<file path="src/rtl/mem_bus_arbiter.sv">
// mem_bus_arbiter: shares one external memory bus between the fetch stage
// and the memory (load/store) stage of the pipeline.
//
// Ports
//   clk, reset             single clock, synchronous active-high reset
//   if_req_i, if_addr_i    fetch read request and address
//   mem_req_i, mem_we_i    data access request, 1 = store / 0 = load
//   mem_be_i               store byte enables
//   mem_addr_i             data access address
//   mem_wdata_i            store data
//   ex_stall_i             execute stage busy; holds served flags
//   flush_i                pipeline redirect; the current fetch is dead
//   if_rdata_o             registered fetch data (held until next fetch)
//   mem_rdata_o            registered load data (held until next load)
//   if_stall_o             fetch request not yet served
//   mem_stall_o            data request not yet served
//   bus_req_o .. wdata_o   registered bus command, stable while bus_req_o
//   bus_ack_i, bus_rdata_i bus completion and read data
//   bus_err_o              one-cycle pulse when a wait times out
//
// TIMEOUT: wait cycles before a forced completion (0 disables).

module mem_bus_arbiter #(
    parameter int unsigned TIMEOUT = 255
) (
    input  logic        clk,
    input  logic        reset,
    input  logic        if_req_i,
    input  logic [31:0] if_addr_i,
    input  logic        mem_req_i,
    input  logic        mem_we_i,
    input  logic [3:0]  mem_be_i,
    input  logic [31:0] mem_addr_i,
    input  logic [31:0] mem_wdata_i,
    input  logic        ex_stall_i,
    input  logic        flush_i,
    output logic [31:0] if_rdata_o,
    output logic [31:0] mem_rdata_o,
    output logic        if_stall_o,
    output logic        mem_stall_o,
    output logic        bus_req_o,
    output logic        bus_we_o,
    output logic [3:0]  bus_be_o,
    output logic [31:0] bus_addr_o,
    output logic [31:0] bus_wdata_o,
    input  logic        bus_ack_i,
    input  logic [31:0] bus_rdata_i,
    output logic        bus_err_o
);

    typedef enum logic [1:0] {
        IDLE,
        IF_WAIT,
        MEM_WAIT
    } state_t;

    localparam logic [8:0] TMO = 9'(TIMEOUT);

    state_t      state;
    state_t      state_n;

    logic [7:0]  cnt;
    logic [7:0]  cnt_n;
    logic        if_served;
    logic        if_served_n;
    logic        mem_served;
    logic        mem_served_n;
    logic        discard;
    logic        discard_n;

    logic        bus_req_n;
    logic        bus_we_n;
    logic [3:0]  bus_be_n;
    logic [31:0] bus_addr_n;
    logic [31:0] bus_wdata_n;
    logic [31:0] if_rdata_n;
    logic [31:0] mem_rdata_n;
    logic        bus_err_n;

    logic        if_pend;
    logic        mem_pend;
    logic        advance;
    logic        waiting;
    logic        timeout_hit;
    logic        done;
    logic [31:0] resp_data;

    assign if_pend     = if_req_i & ~if_served;
    assign mem_pend    = mem_req_i & ~mem_served;
    assign if_stall_o  = if_pend;
    assign mem_stall_o = mem_pend;
    assign advance     = ~if_stall_o & ~mem_stall_o & ~ex_stall_i;

    assign waiting = (state != IDLE);

    // cnt counts completed wait cycles, so the wait cycle in which
    // cnt + 1 reaches TIMEOUT is the last one allowed.
    assign timeout_hit = waiting && (TIMEOUT != 0)
                      && (({1'b0, cnt} + 9'd1) == TMO);

    // An ack always wins over a coincident timeout.
    assign done      = waiting & (bus_ack_i | timeout_hit);
    assign resp_data = bus_ack_i ? bus_rdata_i : 32'h0;

    always_ff @(posedge clk) begin
        if (reset) begin
            state <= IDLE;
        end else begin
            state <= state_n;
        end
    end

    always_comb begin
        state_n      = state;
        cnt_n        = cnt;
        if_served_n  = if_served;
        mem_served_n = mem_served;
        discard_n    = discard;
        bus_req_n    = bus_req_o;
        bus_we_n     = bus_we_o;
        bus_be_n     = bus_be_o;
        bus_addr_n   = bus_addr_o;
        bus_wdata_n  = bus_wdata_o;
        if_rdata_n   = if_rdata_o;
        mem_rdata_n  = mem_rdata_o;
        bus_err_n    = 1'b0;

        unique case (state)
            IDLE: begin
                if (mem_pend) begin
                    state_n     = MEM_WAIT;
                    cnt_n       = 8'd0;
                    bus_req_n   = 1'b1;
                    bus_we_n    = mem_we_i;
                    bus_be_n    = mem_be_i;
                    bus_addr_n  = mem_addr_i;
                    bus_wdata_n = mem_wdata_i;
                end else if (if_pend) begin
                    state_n     = IF_WAIT;
                    cnt_n       = 8'd0;
                    bus_req_n   = 1'b1;
                    bus_we_n    = 1'b0;
                    bus_be_n    = 4'hF;
                    bus_addr_n  = if_addr_i;
                    bus_wdata_n = 32'h0;
                end
            end

            IF_WAIT: begin
                if (done) begin
                    state_n   = IDLE;
                    bus_req_n = 1'b0;
                    bus_err_n = ~bus_ack_i;
                    discard_n = 1'b0;
                    // A redirect before or with the ack kills the data.
                    if (!discard && !flush_i) begin
                        if_rdata_n  = resp_data;
                        if_served_n = 1'b1;
                    end
                end else begin
                    cnt_n = cnt + 8'd1;
                    if (flush_i) begin
                        discard_n = 1'b1;
                    end
                end
            end

            MEM_WAIT: begin
                if (done) begin
                    state_n      = IDLE;
                    bus_req_n    = 1'b0;
                    bus_err_n    = ~bus_ack_i;
                    mem_served_n = 1'b1;
                    if (!bus_we_o) begin
                        mem_rdata_n = resp_data;
                    end
                end else begin
                    cnt_n = cnt + 8'd1;
                end
            end

            default: begin
                state_n   = IDLE;
                bus_req_n = 1'b0;
            end
        endcase

        if (advance) begin
            if_served_n  = 1'b0;
            mem_served_n = 1'b0;
        end

        if (flush_i) begin
            if_served_n = 1'b0;
        end
    end

    always_ff @(posedge clk) begin
        if (reset) begin
            cnt         <= 8'd0;
            if_served   <= 1'b0;
            mem_served  <= 1'b0;
            discard     <= 1'b0;
            bus_req_o   <= 1'b0;
            bus_we_o    <= 1'b0;
            bus_be_o    <= 4'h0;
            bus_addr_o  <= 32'h0;
            bus_wdata_o <= 32'h0;
            if_rdata_o  <= 32'h0;
            mem_rdata_o <= 32'h0;
            bus_err_o   <= 1'b0;
        end else begin
            cnt         <= cnt_n;
            if_served   <= if_served_n;
            mem_served  <= mem_served_n;
            discard     <= discard_n;
            bus_req_o   <= bus_req_n;
            bus_we_o    <= bus_we_n;
            bus_be_o    <= bus_be_n;
            bus_addr_o  <= bus_addr_n;
            bus_wdata_o <= bus_wdata_n;
            if_rdata_o  <= if_rdata_n;
            mem_rdata_o <= mem_rdata_n;
            bus_err_o   <= bus_err_n;
        end
    end

endmodule
</file>
<file path="config.mk">
export PLATFORM = asap7
export DESIGN_NAME = mem_bus_arbiter
export DESIGN_NICKNAME = d
export VERILOG_FILES = /design/src/rtl/mem_bus_arbiter.sv
export SDC_FILE = /design/constraint.sdc
export NUM_CORES = 1
export LEC_CHECK = 0
export BUFFER_PORTS_ARGS = -buffer_cell BUFx2_ASAP7_75t_R
export CORE_AREA = 1 1 18.1 18.3
export CORNER = BC
export CTS_CLUSTER_SIZE = 8
export DETAILED_ROUTE_END_ITERATION = 7
export DIE_AREA = 0 0 19.1 19.3
export SYNTH_ARGS = -nofsm -noshare
export SYNTH_HDL_FRONTEND = slang
export SYNTH_SLANG_ARGS = --single-unit
</file>
<file path="constraint.sdc">
# times in ps, capacitances in fF
create_clock -name clk -period 270 [get_ports clk]
set_input_delay 27 -clock clk [delete_from_list [all_inputs] [get_ports clk]]
set_output_delay 27 -clock clk [all_outputs]
set_load 2 [all_outputs]
</file>
<file path="asap7_excerpts/config.mk">
# From asap7/config.mk (excerpt)
# A value set with ?= is a default, which the design's own settings replace.
export DONT_USE_CELLS          = *x1p*_ASAP7* *xp*_ASAP7*
export DONT_USE_CELLS          += SDF* ICG*
export PLACE_DENSITY ?= 0.60
export MIN_ROUTING_LAYER       ?= M2
export MIN_CLK_ROUTING_LAYER   ?= M4
export MAX_ROUTING_LAYER       ?= M7
</file>
<file path="asap7_excerpts/tech.lef">
# From asap7/lef/asap7_tech_1x_201209.lef (excerpt)
LAYER M1
  TYPE ROUTING ;
  DIRECTION VERTICAL ;
  PITCH 0.036 ;
  WIDTH 0.018 ;
END M1
LAYER M2
  TYPE ROUTING ;
  DIRECTION HORIZONTAL ;
  WIDTH 0.018 ;
  PITCH 0.045 0.036 ;
END M2
LAYER M3
  TYPE ROUTING ;
  DIRECTION VERTICAL ;
  PITCH 0.036 ;
  WIDTH 0.018 ;
END M3
LAYER M4
  TYPE ROUTING ;
  DIRECTION HORIZONTAL ;
  PITCH 0.048 ;
  WIDTH 0.024 ;
END M4
LAYER M5
  TYPE ROUTING ;
  DIRECTION VERTICAL ;
  PITCH 0.048 ;
  WIDTH 0.024 ;
END M5
LAYER M6
  TYPE ROUTING ;
  DIRECTION HORIZONTAL ;
  PITCH 0.064 ;
  WIDTH 0.032 ;
END M6
LAYER M7
  TYPE ROUTING ;
  DIRECTION VERTICAL ;
  PITCH 0.064 ;
  WIDTH 0.032 ;
  TYPE ROUTING ;
  DIRECTION VERTICAL ;
END M7
# From asap7/lef/asap7sc7p5t_28_R_1x_220121a.lef (excerpt)
SITE asap7sc7p5t
  CLASS CORE ;
  SIZE 0.054 BY 0.270 ;
END asap7sc7p5t
</file>
<file path="asap7_excerpts/setRC.tcl">
# From asap7/setRC.tcl (excerpt)
# Resistance in kohm and capacitance in fF, per um of wire. Final timing uses extracted values instead.
set_layer_rc -layer M2 -resistance 4.62311E-02 -capacitance 1.84542E-01
set_layer_rc -layer M3 -resistance 3.63251E-02 -capacitance 1.53955E-01
set_layer_rc -layer M4 -resistance 2.03083E-02 -capacitance 1.89434E-01
set_layer_rc -layer M5 -resistance 1.93005E-02 -capacitance 1.71593E-01
set_layer_rc -layer M6 -resistance 1.18619E-02 -capacitance 1.76146E-01
set_layer_rc -layer M7 -resistance 1.25311E-02 -capacitance 1.47030E-01
set_wire_rc -signal -resistance 3.23151E-02 -capacitance 1.73323E-01
set_wire_rc -clock -resistance 5.13971E-02 -capacitance 1.44549E-01
</file>
<file path="asap7_excerpts/cells.lib">
/* Excerpt of the cell library that the flow read, with its values unchanged. Cells: for some kinds
   of gate, the type with the most instances after synthesis (run 1). Some cells of the worst setup
   path after synthesis (run 1) are included. Delay tables are given for some arcs of that path, cut
   to the rows and columns near its slews and loads. Units and nominal conditions, the same in each
   file, are given once. Other cells, attributes and tables are omitted. */
/* asap7/lib/NLDM/asap7sc7p5t_AO_RVT_FF_nldm_211120.lib.gz */
library (asap7sc7p5t_AO_RVT_FF_nldm_211120) {
  delay_model : table_lookup;
  capacitive_load_unit (1,ff);
  leakage_power_unit : "1pW";
  time_unit : "1ps";
  voltage_unit : "1V";
  nom_temperature : 0;
  nom_voltage : 0.77;
  operating_conditions (PVT_0P77V_0C) {
    process : 1;
    temperature : 0;
    voltage : 0.77;
  }
  cell (AO21x1_ASAP7_75t_R) {
    area : 0.08748;
    leakage_power () {
      value : 82.0151;
    }
    pin (Y) {
      direction : output;
      function : "(A1 * A2) + (B)";
    }
    pin (A1) {
      direction : input;
      capacitance : 0.620008;
    }
    pin (A2) {
      direction : input;
      capacitance : 0.634173;
    }
    pin (B) {
      direction : input;
      capacitance : 0.634463;
    }
  }
}
/* asap7/lib/NLDM/asap7sc7p5t_INVBUF_RVT_FF_nldm_220122.lib.gz */
library (asap7sc7p5t_INVBUF_RVT_FF_nldm_211120) {
  cell (INVx1_ASAP7_75t_R) {
    area : 0.04374;
    leakage_power () {
      value : 32.6162;
    }
    pin (Y) {
      direction : output;
      function : "!A";
    }
    pin (A) {
      direction : input;
      capacitance : 0.683716;
    }
  }
}
/* asap7/lib/NLDM/asap7sc7p5t_OA_RVT_FF_nldm_211120.lib.gz */
library (asap7sc7p5t_OA_RVT_FF_nldm_211120) {
  lu_table_template (delay_template_7x7_x1) {
    variable_1 : input_net_transition;
    variable_2 : total_output_net_capacitance;
  }
  cell (OA21x2_ASAP7_75t_R) {
    area : 0.10206;
    pin (Y) {
      direction : output;
      function : "(A1 * B) + (A2 * B)";
      timing () {
        related_pin : "A2";
        timing_sense : positive_unate;
        timing_type : combinational;
        cell_rise (delay_template_7x7_x1) {
          index_1 ("40, 80");
          index_2 ("1.44, 2.88");
          values ( \
            "23.0486, 25.6471", \
            "27.9889, 30.6304" \
          );
        }
      }
    }
    pin (A1) {
      direction : input;
      capacitance : 0.618357;
    }
    pin (A2) {
      direction : input;
      capacitance : 0.64849;
    }
    pin (B) {
      direction : input;
      capacitance : 0.636321;
    }
  }
}
/* asap7/lib/NLDM/asap7sc7p5t_SIMPLE_RVT_FF_nldm_211120.lib.gz */
library (asap7sc7p5t_SIMPLE_RVT_FF_nldm_250407) {
  lu_table_template (delay_template_7x7) {
    variable_1 : input_net_transition;
    variable_2 : total_output_net_capacitance;
  }
  cell (AND4x1_ASAP7_75t_R) {
    area : 0.10206;
    cell_leakage_power : 60.849;
    leakage_power () {
      value : 60.849;
    }
    pin (Y) {
      direction : output;
      function : "(A * B * C * D)";
    }
    pin (A) {
      direction : input;
      capacitance : 0.65759;
    }
    pin (B) {
      direction : input;
      capacitance : 0.613859;
    }
    pin (C) {
      direction : input;
      capacitance : 0.612111;
    }
    pin (D) {
      direction : input;
      capacitance : 0.630056;
    }
  }
  cell (AND4x2_ASAP7_75t_R) {
    area : 0.11664;
    pin (Y) {
      direction : output;
      function : "(A * B * C * D)";
      timing () {
        related_pin : "B";
        timing_sense : positive_unate;
        timing_type : combinational;
        cell_rise (delay_template_7x7) {
          index_1 ("5, 10");
          index_2 ("1.44, 2.88");
          values ( \
            "25.0869, 28.3533", \
            "26.0284, 29.3006" \
          );
        }
      }
    }
    pin (A) {
      direction : input;
      capacitance : 0.656848;
    }
    pin (B) {
      direction : input;
      capacitance : 0.613642;
    }
    pin (C) {
      direction : input;
      capacitance : 0.611367;
    }
    pin (D) {
      direction : input;
      capacitance : 0.629098;
    }
  }
  cell (OR5x1_ASAP7_75t_R) {
    area : 0.11664;
    pin (Y) {
      direction : output;
      function : "(A) + (B) + (C) + (D) + (E)";
      timing () {
        related_pin : "A";
        timing_sense : positive_unate;
        timing_type : combinational;
        cell_fall (delay_template_7x7) {
          index_1 ("10, 20, 40, 80");
          index_2 ("0.72, 1.44");
          values ( \
            "25.8202, 29.002", \
            "28.3299, 31.511", \
            "33.325, 36.5633", \
            "40.8286, 43.9722" \
          );
        }
      }
    }
    pin (A) {
      direction : input;
      capacitance : 0.56734;
    }
    pin (B) {
      direction : input;
      capacitance : 0.522478;
    }
    pin (C) {
      direction : input;
      capacitance : 0.520474;
    }
    pin (D) {
      direction : input;
      capacitance : 0.52088;
    }
    pin (E) {
      direction : input;
      capacitance : 0.561649;
    }
  }
}
/* asap7/lib/NLDM/asap7sc7p5t_SEQ_RVT_FF_nldm_220123.lib */
library (asap7sc7p5t_SEQ_RVT_FF_nldm_220123) {
  lu_table_template (delay_template_7x7) {
    variable_1 : input_net_transition;
    variable_2 : total_output_net_capacitance;
  }
  cell (DFFHQNx1_ASAP7_75t_R) {
    area : 0.2916;
    leakage_power () {
      value : 150.698;
    }
    pin (QN) {
      direction : output;
      function : "IQN";
      timing () {
        related_pin : "CLK";
        timing_sense : non_unate;
        timing_type : rising_edge;
        cell_fall (delay_template_7x7) {
          index_1 ("5, 10, 20");
          index_2 ("1.44, 2.88, 5.76");
          values ( \
            "35.789, 41.5655, 50.4255", \
            "37.3171, 43.095, 51.954", \
            "40.0331, 45.8049, 54.6668" \
          );
        }
      }
    }
    pin (CLK) {
      direction : input;
      capacitance : 0.52201;
    }
    pin (D) {
      direction : input;
      capacitance : 0.62135;
    }
    ff (IQN,IQNN) {
      clocked_on : "CLK";
      next_state : "!D";
    }
  }
}
</file>
## Word level (Yosys, flattened, before mapping)

Index checks and enable logic that the tools add are counted.

| word-level totals | value |
|---|---|
| bits in latches | 0 |
| memory bits (read-only) | 0 |
| word-level logic and storage cells | 79 |
| memories kept | 0 |
| output and inout port bits | 137 |
| bits in writable memories | 0 |
| register bits | 148 |

| cells by class | value |
|---|---|
| multiplexer cells | 23 |
| eq/ne operators | 6 |
| shift operators | 0 |
| reduce and logical (&&, ||, !) cells | 20 |
| add/sub/neg operators | 2 |
| order comparisons | 0 |
| div/mod/pow operators | 0 |
| bitwise gates (word level) | 15 |
| multiply operators | 0 |

Operator list:

| cell | number |
|---|---|
| two-way mux 32 bit | 5 |
| two-way mux 8 bit | 3 |
| case mux 8 bit (2 select lines) | 1 |
| adder 8 x 1 -> 9 bit, second input constant | 1 |
| == test 9 x 8 -> 1 bit, second input constant | 1 |
| NOT 1 bit | 9 |
| AND reduction 3 bit | 3 |
| adder 8 x 1 -> 8 bit, second input constant | 1 |
| two-way mux 4 bit | 2 |
| AND reduction 2 bit | 4 |
| nonzero test 2 bit | 4 |
| two-way mux 1 bit | 7 |
| two-way mux 2 bit | 3 |
| OR reduction 3 bit | 2 |
| bitwise AND 1 bit | 5 |
| case mux 2 bit (2 select lines) | 1 |
| OR reduction 2 bit | 2 |
| != test 3 bit, second input constant | 1 |
| == test 2 x 1 -> 1 bit, second input constant | 1 |
| == test 2 bit, second input constant | 1 |
| logical AND 1 bit | 2 |
| zero test 1 bit | 2 |
| zero test 2 bit | 1 |
| != test 2 x 1 -> 1 bit, second input constant | 1 |
| 3 further kinds | 3 |

## Logic depth before layout (Yosys ltp)

Gate-level depths: netlist (run 1).

| depth | value |
|---|---|
| depth after elaboration | 7 |
| mapped depth | 9 |

## Least setup slack after synthesis (run 1)

Ideal clock, no wire load.

| path | value |
|---|---|
| path type | register -> register |
| start point | register cnt[1] |
| end point | register cnt[2] |
| path slack | 67.2 ps |
| stages on the path, launching flop included | 6 |
| arrival | 187.4 ps |
| buffers on the path | 0 |
| clock period less this slack | 202.8 ps |
| library setup time | 15.4 ps |
| cell sequence | DFFHQNx1 -> OR5x1 -> OR4x2 -> OAI21x1 -> OA21x2 -> AND4x2 |

| between the ends | value |
|---|---|
| cells in the longest elaborated chain, start to end | 7 |

Ends and longest elaborated chain:

| element | RTL line | source |
|---|---|---|
| start: declaration | 62 | `logic [7:0] cnt;` |
| start signal: assignment | 213 | `cnt <= cnt_n;` |
| adder 8 x 1 -> 9 bit | 99 | `&& (({1'b0, cnt} + 9'd1) == TMO);` |
| == test 9 x 8 -> 1 bit | 99 |  |
| logical AND 1 bit | 99 |  |
| OR 1 bit | 102 | `assign done = waiting & (bus_ack_i \| timeout_hit);` |
| bitwise AND 1 bit | 102 |  |
| != test 2 bit (no source line) | n/a |  |
| AND reduction 3 bit (no source line) | n/a |  |

Parallel ways exist; a longest one is shown, timed or not. The select of a mux whose other input is x is not followed.
A chain may end at the register's enable or synchronous reset.

## Final worst setup path (run 1)

| path | value |
|---|---|
| start point | register state[0] |
| end point | register if_served |

| between the ends | value |
|---|---|
| cells in the longest elaborated chain, start to end | 5 |

Ends and longest elaborated chain:

| element | RTL line | source |
|---|---|---|
| start: declaration | 59 | `state_t state;` |
| start signal: assignment | 109 | `state <= state_n;` |
| nonzero test 2 bit | 94 | `assign waiting = (state != IDLE);` |
| logical AND 1 bit | 99 |  |
| OR 1 bit | 102 |  |
| bitwise AND 1 bit | 102 |  |
| AND reduction 3 bit (no source line) (*) | n/a |  |
| end signal: assignment | 214 | `if_served <= if_served_n;` |
| end: declaration | 64 | `logic if_served;` |

Every way passes the cells marked *; elsewhere a longest branch is shown, timed or not.

## Use of the excerpt's cells after synthesis (run 1)

Instances and area:

| cell type | number | area of all instances (µm²) |
|---|---|---|
| INVx1 | 156 | 6.823 |
| DFFHQNx1 | 148 | 43.157 |
| AO21x1 | 98 | 8.573 |
| AND4x1 | 65 | 6.634 |
| OA21x2 | 5 | 0.510 |
| OR5x1 | 2 | 0.233 |
| AND4x2 | 1 | 0.117 |
| types not in the excerpt (29) | 361 | 34.409 |
| total | 836 | 100.456 |

## Slew, load and delay along the worst setup path after synthesis (run 1)

Ideal clock, no wire load.

| start of the path | value |
|---|---|
| path type | register -> register |
| clock arrival at the launching flip-flop | 0.0 ps |

Arcs:

| cell type | pins | edges | input slew (ps) | load capacitance (fF) | arc delay (ps) | arrival at the output (ps) |
|---|---|---|---|---|---|---|
| DFFHQNx1 | CLK -> QN | rise -> fall | 0.0 | 4.69 | 45.6 | 45.6 |
| OR5x1 | A -> Y | fall -> fall | 33.2 | 0.63 | 31.2 | 76.8 |
| OR4x2 | D -> Y | fall -> fall | 11.1 | 3.99 | 37.9 | 114.7 |
| OAI21x1 | A2 -> Y | fall -> rise | 18.8 | 6.90 | 26.8 | 141.5 |
| OA21x2 | A2 -> Y | rise -> rise | 45.7 | 0.61 | 22.3 | 163.8 |
| AND4x2 | B -> Y | rise -> rise | 7.3 | 0.62 | 23.7 | 187.4 |

| end of the path | value |
|---|---|
| arrival | 187.4 ps |
| data required time | 254.6 ps |
| path slack | 67.2 ps |

==> reports/results.tsv, run 1 <==
metric	value	unit
first-pass GRT wire length	4030	µm
pins over their slew limit	0	
worst min-delay path class	in2reg	
Syn-to-layout area delta	35.2	%
CTS Buf Count	17	
post-CTS sizing	0	
H-tree depth	4	
Synth top area share	43.0	%
DR DRC count	0	
status	finished, final reports clean	
M2 usage	17.6	%
vias in the first global route	8321	
synth top area cells	DFFHQNx1 43%, AO21x1 8.5%, INVx1 6.8%, AND4x1 6.6%, NOR2x1 5.6%	
Critical Path Fanout Max	33	
I/O Buffers	276	
TritonCTS clock tree	done	
Critical path buffers and inverters	2	
chip height	19.3	µm
HPWL after DPL	1760	µm
Lkg Pwr	85.8	nW
slowest stage delay, CP	58	ps
Mapped Nets	976	
Syn Area/Cell	0.120	µm²
gate count after technology mapping	836	
Synth Register Bits	148	
Worst path top cell family by delay	simple AND/OR/NAND/NOR gates	
Final Hold Fails	0	
Die W	19.1	µm
clk buf depth	2	
Worst Tran Pin Value	138	ps
final core utilization	46.8	%
period utilization	88.1	%
most used routing layer	M2	
Placer Congestion	0.547	
total gr overflow	0	
Post-CTS Setup Bufs	0	
Die Area	369	µm²
Distinct cells, synth	36	
share of cells above drive strength 1	48.6	%
Yosys warnings	1	
Worst-Skew Late Latency	64	ps
initial detailed-routing violation count	200	
Worst setup SP type	flip-flop	
crit path cell chain	INVx1, AND2x2, AND3x1, NAND2x2, AOI211x1, BUFx2	
post-synthesis async set-or-reset flop share	0	%
Top FF cell, synth	DFFHQNx1	
CP Capture Type	flip-flop	
DRT antenna net count	0	
max-cap viol count	0	
final setup vio count	0	
final wirelength	2640	µm
Nets	1356	
register-to-register setup slack	32	ps
routing usage on M4	5.42	%
Post-Syn Area	100	µm²
vias per inst	6.39	
routed len/inst	1.95	µm
Ant. Diodes	0	
peak supply drop	4490	µV
min cycle time layout	238	ps
f_max	4210	MHz
pin count of the biggest net entering global routing	76	
Worst-path clk slew	12	ps
Initial Util	34.6	%
CP max stage cell	NAND2x2	
pwr dens	16900	nW/µm²
core area	290	µm²
CP Class	reg2reg	
Post-CTS Hold Buffers	109	
all-layer global routing usage	8.41	%
setup tns final	0	ps
Worst slew margin	56.9	%
arrival time worst endpoint	296	ps
Rows	63	
area leader, netlist	DFFHQNx1	
critical path required time	328	ps
Root Driver	BUFx4	
clock sink count	148	
register area share after synthesis	43.0	%
# IOs	277	
Pre-antenna DRT Iters	4	
M3 Track Usage GR	15.7	%
Vias	8649	
skew final	5.36	ps
RSZ-0062 raised after global routing	no	
## cell usage in the layout (no fill, tap or decap), drive strengths merged, types with 6 or more instances in the layout
cell,synthesis,final
BUF,73,455
OR3,7,7
AND4,66,66
AO32,35,35
AND3,42,42
OAI21,6,6
NOR2,64,64
DFFHQN,148,148
OR2,37,37
OA211,34,34
INV,157,166
AND2,40,40
AO21,98,98
## synthesized netlist by cell type (2+ instances only)
cell type    n
AND3x1      41
OR2x2       35
BUFx6f       2
AND2x2      40
OR3x1        5
NAND2x2      3
OR3x4        2
AOI211x1     2
OA21x2       5
AND4x1      65
AO221x1      4
BUFx2       61
BUFx3       10
OAI21x1      6
AOI21x1      2
AO32x1      35
OR5x1        2
NOR2x1      64
DFFHQNx1   148
INVx1      156
AO21x1      98
OR4x2        2
OA211x2     34
NAND2x1      2
## power breakdown
part           internal (mW)  total (mW)  leakage (nW)  switching [mW]
combinational          0.269       0.528          56.9           0.259
sequential             0.920       0.945          24.1          0.0250
clock                  0.461       0.817          4.68           0.356
## registers in the layout, summed over array words and instances, names as in the netlist
name / flops
state: 2
bus_we_o: 1
bus_be_o: 4
discard: 1
cnt: 8
bus_addr_o: 32
mem_served: 1
if_rdata_o: 32
if_served: 1
bus_err_o: 1
bus_wdata_o: 32
mem_rdata_o: 32
bus_req_o: 1
## routing by layer
| layer | up-vias | routed length [µm] |
|---|---|---|
| M2 | 4445 | 1000 |
| M1 | 3549 | - |
| M7 | - | 0 |
| M4 | 138 | 335 |
| M5 | 0 | 131 |
| M6 | 0 | 0 |
| M3 | 517 | 1170 |
## worst min-delay path, delay by kind of cell
family,cells,cell delay [ps]
and+or+nand+nor,2,31
buffers and inverters,2,19
## kinds of logic (layout without fill, tap and decap cells)
kind of cell | Yosys count | in the layout | share of synthesized area, %
and+or+nand+nor | 265 | 265 | 24.6
buffers and inverters | 230 | 621 | 12.5
DFF | 148 | 148 | 43.0
AOI/OAI and AO/OA | 191 | 191 | 19.7
xor gates and xnor gates | 2 | 2 | 0.319
## final timing paths
kind / to / cells after the start / from
max reg2reg: if_served$_SDFFE_PP0P_ / 6 / state[0]$_SDFFE_PP0P_
min: bus_err_o$_SDFF_PP0_ / 4 / bus_ack_i
max: if_served$_SDFFE_PP0P_ / 6 / state[0]$_SDFFE_PP0P_
min reg2reg: cnt[6]$_SDFFE_PP0P_ / 1 / cnt[6]$_SDFFE_PP0P_
## layout make-up
type	instances	area, µm²
fillers	1542	154
well taps	126	3.67
flip-flops and latches	148	43.2
clock buffers	21	4.23
inverters	157	6.91
repair buffers	434	32.2
multi-input cells	458	44.8
clock inverters	9	0.846
## through the flow
stage	worst slack (ps)	cells	total power [mW]	cell area, µm²	hold WS [ps]
floorplan	67.2	836	1.32	100	22.3
global placement	39.2	1182	1.45	120	38.2
detailed placement	39.7	1182	1.46	120	38.2
CTS	29.8	1321	2.29	133	0.0264
global route	22.6	1353	2.35	136	0.309
finish	32.2	1353	2.29	136	2.83
(Power assumes the default switching activity.)
==> run 2, diff against run 1 <==
- BUFFER_PORTS_ARGS: -buffer_cell BUFx2_ASAP7_75t_R -> -buffer_cell BUFx3_ASAP7_75t_R
- MAX_ROUTING_LAYER: unset -> M5
- SKIP_CTS_REPAIR_TIMING: unset -> 1
==> reports/results.tsv, run 2 (same netlist as run 1, synthesis figures left out) <==
metric	value	unit	change
status	finished, final reports clean		
RSZ-0062 raised after global routing	no		
total gr overflow	0		unchanged
Vias	8626		-0.27%
core area	290	µm²	unchanged
final wirelength	2630	µm	-0.19%
max-cap viol count	0		unchanged
Critical Path Fanout Max	32		-3.0%
final setup vio count	0		unchanged
setup tns final	0	ps	unchanged
slowest stage delay, CP	53	ps	-4 ps
Die Area	369	µm²	unchanged
first-pass GRT wire length	3850	µm	-4.4%
I/O Buffers	276		unchanged
CTS Buf Count	17		unchanged
worst flop-to-flop path startpoint	state[0]$_SDFFE_PP0P_		
Root Driver	BUFx4		
Placer Congestion	0.593		+8.3%
Cells after DPL	1188		+0.51%
register-to-register setup slack	35	ps	+3 ps
path depth of the worst reg2reg path	6		unchanged
Rows	63		unchanged
Die W	19.1	µm	unchanged
PnR worst setup slack	35.2	ps	+3.02 ps
worst min-delay path class	in2reg		
Lkg Pwr	94.4	nW	+10%
pwr dens	17600	nW/µm²	+4.2%
Worst-path clk slew	14	ps	+2 ps
CP max stage cell	DFFHQNx1		
TritonCTS clock tree	done		
CP Class	reg2reg		
initial detailed-routing violation count	167		-17%
chip height	19.3	µm	unchanged
Nets	1352		-0.29%
Worst slew margin	38.0	%	-19 points
Placed Area	125	µm²	+4.0%
skew final	5.67	ps	+0.309 ps
Worst path top cell family by delay	simple AND/OR/NAND/NOR gates		
Worst Hold Path EP	bus_wdata_o[3]$_SDFFE_PP0P_		
M3 WL	1160	µm	-0.94%
most common cell after layout, fill and taps aside	BUFx3		
commonest non-fill, non-tap cells in the layout	289 x BUFx3, 155 x INVx1, 148 x DFFHQNx1		
worst slack at placement	37.8	ps	-1.89 ps
all-layer global routing usage	10.6	%	+2.2 points
HPWL after DPL	1840	µm	+4.3%
peak supply drop	5400	µV	+20%
CP Capture Type	flip-flop		
Critical path buffers and inverters	1		-1
Layout Cells excl Fill	1351		-0.15%
pin count of the biggest net entering global routing	73		-3.9%
Worst Tran Pin Value	198	ps	+60.2 ps
crit path cell chain	AND2x2, OR4x2, OAI21x1, NAND2x1, BUFx3, AO21x1		
min cycle time layout	235	ps	-3.02 ps
cell area after layout	141	µm²	+4.1%
pins over their slew limit	0		unchanged
M2 WL	1050	µm	+4.6%
vias per inst	6.38		-0.12%
f_max	4260	MHz	+1.3%
clk buf depth	2		unchanged
Final Hold Fails	0		unchanged
Ant. Diodes	0		unchanged
share of cells above drive strength 1	48.5	%	-0.084 points
Syn-to-layout area delta	40.7	%	
DR DRC count	0		unchanged
DRT antenna net count	0		unchanged
Worst setup SP type	flip-flop		
Initial Util	34.6	%	unchanged
routed len/inst	1.95	µm	about the same
Pre-antenna DRT Iters	4		unchanged
vias in the first global route	7622		-8.4%
# IOs	277		unchanged
arrival time worst endpoint	294	ps	-2 ps
crit path from	state[0]$_SDFFE_PP0P_		
period utilization	86.9	%	-1.1 points
clock sink count	148		unchanged
critical path required time	330	ps	about the same
H-tree depth	4		unchanged
R2R Path End	mem_rdata_o[1]$_SDFFE_PP0P_		
M4 routed WL	304	µm	-9.3%
hold wc startpoint	mem_wdata_i[3]		
Hold Crit Depth	4		unchanged
Worst-Skew Late Latency	62	ps	about the same
run 2: routing by layer:
layer | global-route usage (%) | part of all wire (%) | up-vias
M1 | - | - | 3543
M2 | 17.9 | 40 | 4421
M3 | 14.6 | 44 | 528
M4 | 5.14 | 12 | 134
M5 | 2.51 | 4.6 | 0
M6 | - | 0 | 0
M7 | - | 0 | -
run 2: layout make-up:
| cell class | count | area [µm²] |
|---|---|---|
| Fill cell | 1486 | 149 |
| Multi-Input combinational cell | 458 | 44.8 |
| Sequential cell | 148 | 43.2 |
| Timing Repair Buffer | 430 | 36.3 |
| Inverter | 157 | 6.91 |
| Clock buffer | 24 | 5.42 |
| Tap cell | 126 | 3.67 |
| Clock inverter | 8 | 1.05 |
run 2: through the flow:
step	hold slack [ps]	total power [mW]	utilization [%]
2_1_floorplan	22.3	1.32	-
3_3_place_gp	37.0	1.50	43.2
3_5_place_dp	37.2	1.50	43.2
4_1_cts	-29.0	2.46	45.4
5_1_grt	0.0783	2.54	48.7
6_report	2.19	2.48	48.7
run 2: power breakdown:
group          switching [mW]  internal, mW  total, mW
combinational           0.262         0.309      0.571
clock                   0.374         0.593      0.967
sequential             0.0254         0.920      0.945
total                   0.662          1.82       2.48
run 2: tightest hold or removal path: cells and delay by family:
family / cells / cell delay (ps)
buffers and inverters: 2 / 22
AO/OA/AOI/OAI: 1 / 14
AND/OR/NAND/NOR: 1 / 13
run 2: worst max path at each step:
stage	cells past startpoint	to	slack, ps
2_1_floorplan	5	cnt[2]$_SDFFE_PP0P_	67
3_3_place_gp	6	mem_rdata_o[9]$_SDFFE_PP0P_	40
3_5_place_dp	6	mem_rdata_o[3]$_SDFFE_PP0P_	38
4_1_cts	6	mem_rdata_o[3]$_SDFFE_PP0P_	42
5_1_grt	6	mem_rdata_o[1]$_SDFFE_PP0P_	24
6_report	6	mem_rdata_o[1]$_SDFFE_PP0P_	35
==> run 3, diff against run 2 <==
- CORE_AREA: 1 1 18.1 18.3 -> 1 1 15.3 15.5
- DIE_AREA: 0 0 19.1 19.3 -> 0 0 16.3 16.5
- PLACE_DENSITY: unset -> 0.79
==> reports/results.tsv, run 3 (same netlist as run 1, synthesis figures left out) <==
metric	value	unit	change
H-tree depth	4		unchanged
initial detailed-routing violation count	269		+61%
Rows	53		-16%
worst slack at placement	38.1	ps	+0.349 ps
total gr overflow	0		unchanged
CP Class	reg2reg		
Nets	1333		-1.4%
critical path required time	326	ps	-4 ps
Max Used Layer	M5		
vias in the first global route	7845		+2.9%
Initial Util	49.2	%	+15 points
Final Hold Fails	0		unchanged
pwr dens	16600	nW/µm²	-5.3%
Ant. Diodes	0		unchanged
Worst setup SP type	flip-flop		
Lkg Pwr	91.6	nW	-3.0%
Pre-antenna DRT Iters	4		unchanged
Die Area	269	µm²	-27%
path depth of the worst reg2reg path	6		unchanged
Root Driver	BUFx4		
Syn-to-layout area delta	36.7	%	
RSZ-0062 raised after global routing	no		
register-to-register setup slack	30	ps	-5 ps
Die W	16.3	µm	-15%
Critical Path Fanout Max	33		+3.1%
Worst slew margin	46.8	%	+8.7 points
final setup vio count	0		unchanged
cell area after layout	137	µm²	-2.8%
# IOs	277		unchanged
min cycle time layout	240	ps	+5.10 ps
pin count of the biggest net entering global routing	73		unchanged
CP Capture Type	flip-flop		
vias per inst	6.52		+2.1%
max-cap viol count	0		unchanged
final wirelength	2470	µm	-6.3%
CTS Buf Count	17		unchanged
Placed Area	124	µm²	-1.2%
crit path cell chain	OR5x1, XNOR2x2, OAI21x1, NAND2x2, AOI211x1, BUFx2		
R2R Path End	if_served$_SDFFE_PP0P_		
most common cell after layout, fill and taps aside	BUFx3		
DR DRC count	0		unchanged
worst min-delay path class	in2reg		
PnR worst setup slack	30.1	ps	-5.10 ps
DRT antenna net count	0		unchanged
peak supply drop	6090	µV	+13%
slowest stage delay, CP	51	ps	-2 ps
skew final	3.15	ps	-2.52 ps
status	finished, final reports clean		
worst flop-to-flop path startpoint	cnt[1]$_SDFFE_PP0P_		
chip height	16.5	µm	-15%
setup tns final	0	ps	unchanged
pins over their slew limit	0		unchanged
arrival time worst endpoint	296	ps	about the same
Vias	8543		-0.96%
commonest non-fill, non-tap cells in the layout	287 x BUFx3, 155 x INVx1, 148 x DFFHQNx1		
routed len/inst	1.88	µm	-3.4%
TritonCTS clock tree	done		
clock sink count	148		unchanged
crit path from	cnt[1]$_SDFFE_PP0P_		
core area	204	µm²	-30%
CP endpoint	if_served$_SDFFE_PP0P_		
f_max	4170	MHz	-2.1%
M2 WL	902	µm	-14%
Worst Tran Pin Value	170	ps	-27.9 ps
all-layer global routing usage	13.7	%	+3.1 points
period utilization	88.8	%	+1.9 points
M3 WL	1110	µm	-3.9%
I/O Buffers	276		unchanged
share of cells above drive strength 1	47.6	%	-0.90 points
clk buf depth	2		unchanged
Worst-Skew Late Latency	61	ps	about the same
Placer Congestion	0.597		+0.67%
CP max stage cell	DFFHQNx1		
M4 routed WL	312	µm	+2.6%
first-pass GRT wire length	3680	µm	-4.3%
Worst-path clk slew	11	ps	-2 ps
HPWL after DPL	1660	µm	-9.6%
## run 3: worst min-delay path by stage
stage / start / end / cells after the start / slack (ps)
3_5_place_dp: flush_i / if_served$_SDFFE_PP0P_ / 2 / 36
4_1_cts: flush_i / if_served$_SDFFE_PP0P_ / 2 / -31
3_3_place_gp: flush_i / if_served$_SDFFE_PP0P_ / 2 / 36
6_report: bus_rdata_i[31] / if_rdata_o[31]$_SDFFE_PP0P_ / 4 / 2
2_1_floorplan: flush_i / if_served$_SDFFE_PP0P_ / 1 / 22
5_1_grt: bus_rdata_i[31] / if_rdata_o[31]$_SDFFE_PP0P_ / 4 / -0.2
## run 3: routing by layer
layer / global-route usage, % / vias up
M6: - / 0
M5: 4.26 / 0
M3: 18.5 / 561
M1: - / 3503
M2: 23.0 / 4325
M7: - / -
M4: 6.45 / 154
## run 3: critical path: cells and delay by family (launching register included)
| family | cells | cell delay [ps] |
|---|---|---|
| compound gates | 2 | 41 |
| xor+xnor | 1 | 30 |
| buf+inv | 1 | 20 |
| flops | 1 | 51 |
| simple gates | 2 | 88 |
## run 3: cell type report
type	count	area [µm²]
multi-input combinational	458	44.8
clock buffer	23	4.34
inverter	157	6.91
tap	106	3.09
sequential	148	43.2
clock inverter	7	0.539
fill	1044	66.7
timing repair buffer	411	34.5
## run 3: metrics by stage
| step | power (mW) | hold slack (ps) | instances | util (%) |
|---|---|---|---|---|
| after floorplan | 1.32 | 22.3 | 836 | - |
| after global placement | 1.49 | 35.9 | 1161 | 60.7 |
| after detailed placement | 1.49 | 36.2 | 1161 | 60.7 |
| after CTS | 2.25 | -31.4 | 1191 | 63.1 |
| after global routing | 2.35 | -0.188 | 1310 | 67.3 |
| final | 2.29 | 1.66 | 1310 | 67.3 |
## run 3: power by group
| part | internal (mW) | switching, mW | total, mW | leakage [nW] |
|---|---|---|---|---|
| clock network | 0.452 | 0.328 | 0.780 | 4.43 |
| registers | 0.921 | 0.0251 | 0.946 | 24.1 |
| logic | 0.300 | 0.260 | 0.560 | 63.0 |
